===== src/rtl/sobel_addr_gen.sv =====
// Address sequencer for the Sobel pipeline: raster-order linear scan or
// 3x3 neighbourhood scan of every interior pixel, over a valid/ready port.
module sobel_addr_gen #(
   parameter int IMG_W  = 32,
   parameter int IMG_H  = 32,
   parameter int ADDR_W = 10,
   parameter int CRD_W  = 5
) (
   input  logic              clk,
   input  logic              rst,
   input  logic              start,
   input  logic              mode,
   input  logic              abort,
   output logic              addr_valid,
   input  logic              addr_ready,
   output logic [ADDR_W-1:0] addr,
   output logic [3:0]        tap_idx,
   output logic [CRD_W-1:0]  center_x,
   output logic [CRD_W-1:0]  center_y,
   output logic              win_last,
   output logic              last,
   output logic              busy,
   output logic              done
);

   localparam int AW1 = ADDR_W + 1;
   localparam logic [AW1-1:0]   ROW_STEP  = AW1'(IMG_W);
   localparam logic [AW1-1:0]   COL_ONE   = AW1'(1);
   localparam logic [CRD_W-1:0] CRD_ONE   = CRD_W'(1);
   localparam logic [CRD_W-1:0] X_LIN_MAX = CRD_W'(IMG_W - 1);
   localparam logic [CRD_W-1:0] Y_LIN_MAX = CRD_W'(IMG_H - 1);
   localparam logic [CRD_W-1:0] X_WIN_MAX = CRD_W'(IMG_W - 2);
   localparam logic [CRD_W-1:0] Y_WIN_MAX = CRD_W'(IMG_H - 2);

   typedef enum logic [1:0] {
      IDLE,
      LINEAR,
      WINDOW,
      FIN
   } state_t;

   state_t           state_q, state_d;
   logic [CRD_W-1:0] x_q, x_d;
   logic [CRD_W-1:0] y_q, y_d;
   logic [3:0]       tap_q, tap_d;
   // row_base tracks y*IMG_W; win_row tracks (y+dy)*IMG_W for the current tap
   logic [AW1-1:0]   row_base_q, row_base_d;
   logic [AW1-1:0]   win_row_q, win_row_d;

   logic             fire;
   logic             clr;
   logic             tap_end;
   logic             lin_end;
   logic             win_end;
   logic [AW1-1:0]   col;
   logic [AW1-1:0]   base;

   always_ff @(posedge clk) begin
      if (rst) begin
         state_q    <= IDLE;
         x_q        <= '0;
         y_q        <= '0;
         tap_q      <= '0;
         row_base_q <= '0;
         win_row_q  <= '0;
      end else begin
         state_q    <= state_d;
         x_q        <= x_d;
         y_q        <= y_d;
         tap_q      <= tap_d;
         row_base_q <= row_base_d;
         win_row_q  <= win_row_d;
      end
   end

   assign busy    = (state_q == LINEAR) || (state_q == WINDOW);
   assign fire    = busy && addr_ready;
   assign tap_end = (tap_q == 4'd8);
   assign lin_end = (state_q == LINEAR) && (x_q == X_LIN_MAX) && (y_q == Y_LIN_MAX);
   assign win_end = (state_q == WINDOW) && tap_end && (x_q == X_WIN_MAX) && (y_q == Y_WIN_MAX);

   always_comb begin
      state_d    = state_q;
      x_d        = x_q;
      y_d        = y_q;
      tap_d      = tap_q;
      row_base_d = row_base_q;
      win_row_d  = win_row_q;
      clr        = 1'b0;
      unique case (state_q)
         IDLE: begin
            if (start) begin
               tap_d = '0;
               if (mode) begin
                  state_d    = WINDOW;
                  x_d        = CRD_ONE;
                  y_d        = CRD_ONE;
                  row_base_d = ROW_STEP;
                  win_row_d  = '0;
               end else begin
                  state_d    = LINEAR;
                  x_d        = '0;
                  y_d        = '0;
                  row_base_d = '0;
                  win_row_d  = '0;
               end
            end
         end
         LINEAR: begin
            if (abort) begin
               state_d = IDLE;
               clr     = 1'b1;
            end else if (fire) begin
               if (lin_end) begin
                  state_d = FIN;
                  clr     = 1'b1;
               end else if (x_q == X_LIN_MAX) begin
                  x_d        = '0;
                  y_d        = y_q + CRD_ONE;
                  row_base_d = row_base_q + ROW_STEP;
               end else begin
                  x_d = x_q + CRD_ONE;
               end
            end
         end
         WINDOW: begin
            if (abort) begin
               state_d = IDLE;
               clr     = 1'b1;
            end else if (fire) begin
               if (win_end) begin
                  state_d = FIN;
                  clr     = 1'b1;
               end else if (tap_end) begin
                  tap_d = '0;
                  if (x_q == X_WIN_MAX) begin
                     // the old centre row becomes the top tap row of the next centre row
                     x_d        = CRD_ONE;
                     y_d        = y_q + CRD_ONE;
                     row_base_d = row_base_q + ROW_STEP;
                     win_row_d  = row_base_q;
                  end else begin
                     x_d       = x_q + CRD_ONE;
                     win_row_d = row_base_q - ROW_STEP;
                  end
               end else begin
                  tap_d = tap_q + 4'd1;
                  if (tap_q == 4'd2 || tap_q == 4'd5) begin
                     win_row_d = win_row_q + ROW_STEP;
                  end
               end
            end
         end
         FIN: begin
            state_d = IDLE;
         end
         default: begin
            state_d = IDLE;
         end
      endcase
      if (clr) begin
         x_d        = '0;
         y_d        = '0;
         tap_d      = '0;
         row_base_d = '0;
         win_row_d  = '0;
      end
   end

   always_comb begin
      col = AW1'(x_q);
      if (state_q == WINDOW) begin
         case (tap_q)
            4'd0, 4'd3, 4'd6: col = AW1'(x_q) - COL_ONE;
            4'd2, 4'd5, 4'd8: col = AW1'(x_q) + COL_ONE;
            default:          col = AW1'(x_q);
         endcase
      end
   end

   assign base       = (state_q == WINDOW) ? win_row_q : row_base_q;
   assign addr_valid = busy;
   assign addr       = busy ? ADDR_W'(base + col) : '0;
   assign tap_idx    = (state_q == WINDOW) ? tap_q : 4'd0;
   assign center_x   = busy ? x_q : '0;
   assign center_y   = busy ? y_q : '0;
   assign win_last   = (state_q == WINDOW) && tap_end;
   assign last       = lin_end || win_end;
   assign done       = (state_q == FIN);

endmodule


===== config.mk =====
export PLATFORM = ihp-sg13g2
export DESIGN_NAME = sobel_addr_gen
export DESIGN_NICKNAME = d
export VERILOG_FILES = /design/src/rtl/sobel_addr_gen.sv
export SDC_FILE = /design/constraint.sdc
export NUM_CORES = 1
export LEC_CHECK = 0
export BUFFER_PORTS_ARGS = -buffer_cell sg13g2_buf_2
export CORE_MARGIN = 20
export CORE_UTILIZATION = 29
export DETAILED_ROUTE_END_ITERATION = 10
export HOLD_SLACK_MARGIN = 0.02
export PLACE_DENSITY = 0.47
export SLEW_MARGIN = 20
export SYNTH_ARGS = -nofsm -noshare
export SYNTH_HDL_FRONTEND = slang
export SYNTH_SLANG_ARGS = --single-unit

===== constraint.sdc =====
create_clock -name clk -period 1.8 [get_ports clk]
set_input_delay 0.27 -clock clk [delete_from_list [all_inputs] [get_ports clk]]
set_output_delay 0.27 -clock clk [all_outputs]
set_load 0.02 [all_outputs]

==> results of run 1 <==
power groups by stage:
stage	clock, uW	combinational (uW)	sequential (uW)
2_1_floorplan	0	220	818
3_3_place_gp	0	287	825
3_5_place_dp	0	289	826
4_1_cts	262	291	813
5_1_grt	282	335	813
6_report	249	303	813
placed cells by master, fill, tap and decap left out, types with 8 or more instances in the layout:
cell type	count
a21oi_1	21
a22oi_1	10
and2_1	19
buf_1	40
buf_2	37
dfrbpq_1	23
inv_1	14
mux2_1	8
nand2_1	19
nand2b_1	9
nand3_1	13
nor2_1	53
nor3_1	10
o21ai_1	28
tiehi	26
xor2_1	13
routing by layer:
layer / wire length [um] / vias up
Metal2: 4960 / 1149
Metal5: 0 / -
Metal3: 4610 / 29
Metal4: 239 / 0
Metal1: - / 1299
worst max-delay path: stages (launching register included):
cell	delay [ns]
dfrbpq_2	0.23
nor2b_2	0.21
buf_1	0.17
mux2_1	0.23
o21ai_1	0.12
mux2_1	0.18
buf_2	0.10
worst min path at each step:
| stage | end | slack [ns] |
|---|---|---|
| floorplan | win_row_q[6] | 0.28 |
| detailed placement | win_row_q[6] | 0.32 |
| finish | state_q[0] | 0.20 |
| global placement | win_row_q[6] | 0.32 |
| CTS | state_q[0] | 0.19 |
| global route | state_q[0] | 0.19 |
per-stage QoR:
step	TNS [ns]	hold WS, ns
finish	0	0.202
detailed placement	0	0.315
CTS	0	0.194
global route	-0.0249	0.187
floorplan	0	0.281
global placement	0	0.320
registers in the layout (all words and copies together) (netlist names):
signal,cells
tap_q,4
x_q,5
y_q,5
state_q,2
win_row_q,5
row_base_q,5
cell type report:
type | instances | area [um^2]
Clock inverter | 2 | 10.9
Clock buffer | 5 | 72.6
Fill cell | 977 | 9250
Timing Repair Buffer | 77 | 626
Tie cell | 26 | 189
Multi-Input combinational cell | 267 | 2690
Sequential cell | 26 | 1280
Inverter | 12 | 65.3
timing repair:
item | CTS | global route
setup endpoints to repair | 5 | 7
gates cloned | 0 | 0
setup buffers | 5 | 9
hold buffers | 0 | 0
pin swaps | 1 | 1
gates resized for setup | 1 | 9
cells by family after synthesis:
group / share of synthesized area, %
simple gates: 36.5
compound gates: 15.3
buf+inv: 7.65
flops: 29.8
xor+xnor: 6.80
mux: 3.82
other cells: 0.170
==> reports/qor.csv, run 1 <==
metric,value,unit
R2R setup slack,0.11,ns
FF-to-FF End,row_base_q[6],
Tcrit/Tclk final,94.9,%
diode count,0,
GPL Wtd Cong,0.510,
"CTS clk-pin slew, worst paths",0.06,ns
GR Overflow Total,0,
Die W,161,um
Metal2 Resource Use GR,12.0,%
final core occ,34.8,%
CTS tree,built,
final net count,421,
Final ANT Viol Nets,0,
Port Buf Inserts,34,
gr usage total,5.08,%
dominant cell type by area after synthesis,dfrbpq_1,
reg2reg start,state_q[1],
status,finished clean,
Fin. Hold Viols,0,
register area share after synthesis,29.8,%
most frequent cells after synthesis,"nor2_1, o21ai_1, dfrbpq_1",
Final min period,1.71,ns
worst skew pair latency,0.20,ns
total power,1370,uW
fin. max-slew vios,0,
crit path from,state_q[1],
Worst Tran Pin Value,0.302,ns
Sequential Power Share,59.6,%
area delta synth->final,15.4,%
post-route cell area,0.00493,mm^2
grt Metal4 use,0.0877,%
clock sinks,26,
DRT iter0 DRCs,121,
pre-CTS WS,0.131,ns
Post-Syn Area,0.00427,mm^2
first-pass GRT wire length,15300,um
Setup CP Type,reg -> out,
TAP cells,0,
CP max FO,8,
Top Usage Layer GRT,Metal2,
H-tree lvl count,2,
io pins,35,
clock share of power,18.2,%
Remaining DRCs,0,
"Distinct cells, synth",32,
maximum buffer depth of the clock tree,2,
Area after DPL,0.00471,mm^2
vias per cell,5.97,
Max Fclk,585,MHz
switch share,25.0,%
placed cells,394,
starting density of the core,30.1,%
WP data arrival,1.44,ns
die height,161,um
number of global-route vias before repair,2526,
worst vdd rail ir drop,0.00299,V
final worst setup slack,0.0911,ns
"FF+latch count, synth",26,
Area contributors post-synth,"dfrbpq_1, nor2_1, o21ai_1",
hold path startpoint,rst,
DR vias,2477,
CTS buffer count,5,
Synth Instances,326,
Synthesis Warnings,1,
max-fanout violation count,0,
initial antenna violation count,0,
Worst setup EP type,output pin,
Die ar.,0.0260,mm^2
worst r2r path cells,9,
Most used DFF post-synth,dfrbpq_1,
critical path data required time,1.53,ns
pin count of the biggest net entering global routing,9,
hold crit path type,in -> reg,
Pleak,0.587,uW
Final setup viols,0,
CP Capture Point,addr[6],
NetSw,342,uW
row cnt,31,
P_int,1020,uW
Finished Layout Cells,415,
Critical Path Start Type,flop,
Mapped Avg Cell Area,13.1,um^2
layout cell share with drive strength beyond 1,13.5,%
power density over the cells,277,mW/mm^2
Slew headroom,88.0,%
Min-Delay Path Depth,2,
Initial DRT Pass Iterations,4,
DP HPWL,7890,um
Clock Skews,0.00962,ns
final WL,9810,um
Logic pwr share,22.2,%
routed len/inst,23.6,um
post-synth top area share,29.8,%
Clock Root Buffer,buf_4,
"count leader, synth",nor2_1,
Max Cap Viol,0,
Core Region,0.0142,mm^2
Metal3 Use GR,8.67,%
Note: power is estimated with default switching activity, not from simulation.
==> run 2: changes to the inputs <==
--- a/config.mk
+++ b/config.mk
@@ -8,6 +8,8 @@
 export BUFFER_PORTS_ARGS = -buffer_cell sg13g2_buf_2
 export CORE_MARGIN = 20
 export CORE_UTILIZATION = 29
+export CTS_BUF_LIST = sg13g2_buf_2
+export CTS_CLUSTER_DIAMETER = 40
 export DETAILED_ROUTE_END_ITERATION = 10
 export HOLD_SLACK_MARGIN = 0.02
 export PLACE_DENSITY = 0.47
==> reports/qor.csv, run 2 (synthesis results as in run 1) <==
metric,value,unit,change
final worst setup slack,0.0786,ns,-0.0125 ns
Port Buf Inserts,34,,unchanged
Setup CP Type,reg -> out,,
Metal4 wire length,174,um,-27%
worst vdd rail ir drop,0.00249,V,-17%
fin. max-slew vios,0,,unchanged
clock sinks,26,,unchanged
final net count,423,,+0.48%
TAP cells,0,,unchanged
most frequent cells in the layout,"nor2_1, buf_2, buf_1, o21ai_1, tiehi",,
worst skew pair latency,0.22,ns,+0.02 ns
final WL,9850,um,+0.43%
Core Region,0.0142,mm^2,unchanged
maximum buffer depth of the clock tree,2,,unchanged
Pleak,0.587,uW,about the same
critical path data required time,1.53,ns,about the same
DR vias,2507,,+1.2%
CTS buffer count,5,,unchanged
pre-CTS WS,0.131,ns,unchanged
Highest Signal Layer,Metal4,,
P_int,972,uW,-5.0%
Worst setup EP type,output pin,,
pin count of the biggest net entering global routing,9,,unchanged
initial antenna violation count,0,,unchanged
Final setup viols,0,,unchanged
switch share,25.8,%,+0.77 points
Final min period,1.72,ns,+0.0125 ns
H-tree lvl count,2,,unchanged
CTS tree,built,,
Critical Path Start Type,flop,,
routed len/inst,23.6,um,about the same
row cnt,31,,unchanged
Clock Skews,0.0191,ns,+0.00943 ns
starting density of the core,30.1,%,unchanged
final setup TNS,0,ns,unchanged
"commonest non-fill, non-tap cell in the layout",nor2_1,,
area delta synth->final,15.4,%,unchanged
GPL Wtd Cong,0.510,,unchanged
CP max FO,8,,unchanged
Hold Slack,0.173,ns,-0.0299 ns
io pins,35,,unchanged
Max Fclk,581,MHz,-0.72%
Initial DRT Pass Iterations,4,,unchanged
GR Overflow Total,0,,unchanged
total power,1310,uW,-4.0%
hold crit path type,in -> reg,,
Fin. Hold Viols,0,,unchanged
clock share of power,15.1,%,-3.1 points
Slew headroom,86.0,%,-2.0 points
Die W,161,um,unchanged
die height,161,um,unchanged
status,finished clean,,
Tcrit/Tclk final,95.6,%,+0.69 points
Logic pwr share,23.4,%,+1.2 points
DP HPWL,7890,um,unchanged
Die ar.,0.0260,mm^2,unchanged
"CTS clk-pin slew, worst paths",0.09,ns,+0.03 ns
gr usage total,5.11,%,+0.023 points
Final ANT Viol Nets,0,,unchanged
Area after DPL,0.00471,mm^2,unchanged
DRT iter0 DRCs,133,,+9.9%
NetSw,338,uW,-1.1%
diode count,0,,unchanged
power density over the cells,266,mW/mm^2,-4.0%
Sequential Power Share,61.5,%,+1.9 points
Clock Root Buffer,buf_2,,
Metal3 wire length,4610,um,about the same
number of global-route vias before repair,2523,,-0.12%
post-route cell area,0.00493,mm^2,unchanged
wl on Metal2,5060,um,+2.1%
WP data arrival,1.45,ns,about the same
max-fanout violation count,0,,unchanged
layout cell share with drive strength beyond 1,14.9,%,+1.4 points
first-pass GRT wire length,15300,um,about the same
vias per cell,6.01,,+0.73%
RSZ-0062 raised after global routing,yes,,
Worst Tran Pin Value,0.352,ns,+0.0503 ns
Remaining DRCs,0,,unchanged
Max Cap Viol,0,,unchanged
run 2: power groups by stage:
stage	sequential [uW]	combinational (uW)	clock [uW]
floorplan	818	220	0
global placement	825	287	0
detailed placement	826	289	0
CTS	803	294	211
global route	805	339	233
finish	806	307	198
run 2: timing repair:
action / CTS / global route
setup buffers: 6 / 10
resized for setup: 2 / 14
setup endpoints to repair: 7 / 11
hold buffers: 0 / 0
pin swaps: 1 / 2
run 2: path summary, 6_finish.rpt:
check | start | slack (ns) | cells past startpoint | endpoint
worst max-delay path | state_q[1] | 0.08 | 8 | addr[9]
worst min-delay path | rst | 0.17 | 2 | state_q[0]
worst max register to register | state_q[1] | 0.13 | 9 | row_base_q[6]
worst min register to register | win_row_q[6] | 0.34 | 2 | win_row_q[6]
run 2: through the flow:
| step | std cells | util [%] |
|---|---|---|
| floorplan | 351 | - |
| finish | 417 | 34.8 |
| global placement | 394 | 33.2 |
| CTS | 407 | 34.0 |
| global route | 417 | 34.8 |
| detailed placement | 394 | 33.2 |
run 2: area by class of cell:
type                    count  area [um^2]
clock inverters             2         10.9
inverters                  12         65.3
repair buffers             79          642
clock buffers               5         45.4
tie cells                  26          189
multi-input cells         267         2690
flip-flops and latches     26         1290
fillers                   978         9250
run 2: per-layer routing:
metal   GRT usage, %  vias to the layer above
Metal1             -                     1305
Metal2          12.2                     1160
Metal3          8.60                       42
Metal4             0                        0
Metal5             0                        -
run 2: critical path, cell delays in order (launching register included):
cell and delay (ns):
dfrbpq_2 0.23, nor2b_2 0.20, buf_1 0.12, mux2_1 0.19, nor4_2 0.10, a22oi_1 0.11, nor3_1 0.10, nand2b_1 0.09
buf_2 0.10
==> run 3: changes to the inputs <==
--- a/config.mk
+++ b/config.mk
@@ -13,6 +13,7 @@
 export DETAILED_ROUTE_END_ITERATION = 10
 export HOLD_SLACK_MARGIN = 0.02
 export PLACE_DENSITY = 0.47
+export SETUP_SLACK_MARGIN = 0.3
 export SLEW_MARGIN = 20
 export SYNTH_ARGS = -nofsm -noshare
 export SYNTH_HDL_FRONTEND = slang
==> reports/qor.csv, run 3 (synthesis results as in run 1) <==
metric,value,unit,change
status,finished clean,,
starting density of the core,30.1,%,unchanged
Final min period,1.69,ns,-0.0290 ns
wl on Metal2,5220,um,+3.1%
Die ar.,0.0260,mm^2,unchanged
Die W,161,um,unchanged
H-tree lvl count,2,,unchanged
Initial DRT Pass Iterations,5,,+1
Slew headroom,91.3,%,+5.4 points
final WL,10600,um,+7.5%
CTS tree,built,,
Fin. Hold Viols,0,,unchanged
max-fanout violation count,0,,unchanged
io pins,35,,unchanged
"commonest non-fill, non-tap cell in the layout",buf_2,,
Tcrit/Tclk final,94.0,%,-1.6 points
TAP cells,0,,unchanged
Max Cap Viol,0,,unchanged
die height,161,um,unchanged
Setup CP Type,reg -> out,,
row cnt,31,,unchanged
Clock Root Buffer,buf_2,,
Pleak,0.563,uW,-4.1%
final worst setup slack,0.108,ns,+0.0290 ns
area delta synth->final,23.9,%,
Remaining DRCs,0,,unchanged
worst vdd rail ir drop,0.00227,V,-8.8%
initial antenna violation count,0,,unchanged
Max Fclk,591,MHz,+1.7%
number of global-route vias before repair,2648,,+5.0%
clock sinks,26,,unchanged
Worst setup EP type,output pin,,
DP HPWL,8020,um,+1.6%
Max stage delay on crit path,0.21,ns,-0.02 ns
power density over the cells,257,mW/mm^2,-3.5%
critical path data required time,1.53,ns,about the same
GR Overflow Total,0,,unchanged
vias per cell,5.81,,-3.4%
layout cell share with drive strength beyond 1,21.1,%,+6.3 points
Critical Path Start Type,flop,,
final core occ,37.3,%,+2.6 points
WP buf/inv,2,,unchanged
"slowest stage cell, crit path",dfrbpq_2,,
first-pass GRT wire length,16500,um,+7.7%
crit-path cells,nor2b_2 -> buf_2 -> mux2_1 -> nor4_2 -> a22oi_1 -> nor3_2 -> nand2b_1 -> buf_2,,
diode count,0,,unchanged
Metal3 wire length,4950,um,+7.4%
DR vias,2555,,+1.9%
pin count of the biggest net entering global routing,9,,unchanged
GPL Wtd Cong,0.497,,-2.7%
Area after DPL,0.00475,mm^2,+0.85%
DRT iter0 DRCs,159,,+20%
CP top delay family,simple AND/OR/NAND/NOR gates,,
pre-CTS WS,0.138,ns,+0.00641 ns
worst skew pair latency,0.22,ns,about the same
CTS buffer count,5,,unchanged
Clock Skews,0.0125,ns,-0.00658 ns
Final ANT Viol Nets,0,,unchanged
maximum buffer depth of the clock tree,2,,unchanged
routed len/inst,24.1,um,+1.8%
hold crit path type,in -> reg,,
Final setup viols,0,,unchanged
final net count,446,,+5.4%
CP max FO,5,,-3
"CTS clk-pin slew, worst paths",0.09,ns,about the same
WP data arrival,1.42,ns,-0.03 ns
post-route cell area,0.00529,mm^2,+7.4%
gr usage total,5.48,%,+0.38 points
Core Region,0.0142,mm^2,unchanged
total power,1360,uW,+3.7%
RSZ-0062 raised after global routing,yes,,
Most common cell on crit path,buf_2,,
Port Buf Inserts,34,,unchanged
Worst Tran Pin Value,0.217,ns,-0.135 ns
Metal4 wire length,413,um,+140%
"Hold-fix buffers, CTS",0,,unchanged
most frequent cells in the layout,"buf_2, buf_1, nor2_1, o21ai_1, tiehi",,
fin. max-slew vios,0,,unchanged
## run 3: changes by cell type in the layout (fill, tap and decap cells not counted), sizes merged
cell	delta
buf	+23
## run 3: path summary, 6_finish.rpt
kind | end | startpoint | slack, ns | depth (start not counted)
hold reg to reg | win_row_q[6] | win_row_q[6] | 0.34 | 2
setup reg to reg | row_base_q[5] | state_q[1] | 0.29 | 12
setup / recovery | addr[9] | state_q[1] | 0.11 | 8
hold / removal | state_q[0] | rst | 0.18 | 2
## run 3: layout make-up
class | count | area [um^2]
fillers | 992 | 8880
multi-input cells | 267 | 2790
flip-flops and latches | 26 | 1280
repair buffers | 102 | 911
tie cells | 26 | 189
inverters | 12 | 67.1
clock buffers | 5 | 45.4
clock inverters | 2 | 10.9
## run 3: repair_timing
action / 4_1_cts / 5_1_grt
gates resized for setup: 26 / 17
setup endpoints to repair: 47 / 47
setup buffers: 24 / 12
pin swaps: 14 / 18
## run 3: metal layers
layer | share of wire [%] | GRT usage (%) | vias to the layer above
Metal5 | 0 | 0 | -
Metal4 | 3.9 | 0.281 | 0
Metal3 | 47 | 9.27 | 52
Metal2 | 49 | 12.8 | 1153
Metal1 | - | - | 1350
## run 3: stage by stage
| step | TNS, ns | instances | hold slack (ns) |
|---|---|---|---|
| finish | 0 | 440 | 0.180 |
| detailed placement | 0 | 397 | 0.324 |
| CTS | 0 | 428 | 0.167 |
| global route | -0.00470 | 440 | 0.152 |
| global placement | 0 | 397 | 0.316 |
| floorplan | 0 | 351 | 0.281 |
## run 3: worst register-to-register path: stages, from the launching register on
cell      delay, ns
dfrbpq_2       0.21
buf_1          0.08
buf_1          0.09
buf_2          0.11
nor2_1         0.09
a22oi_1        0.09
a22oi_1        0.11
buf_4          0.12
buf_2          0.11
nand4_1        0.16
buf_1          0.11
a21oi_1        0.07
nor3_1         0.05
## run 3: report_power, final
| part | internal, uW | switching [uW] |
|---|---|---|
| registers | 793 | 12.8 |
| clock network | 59.8 | 138 |
| logic | 154 | 202 |
| total | 1010 | 353 |
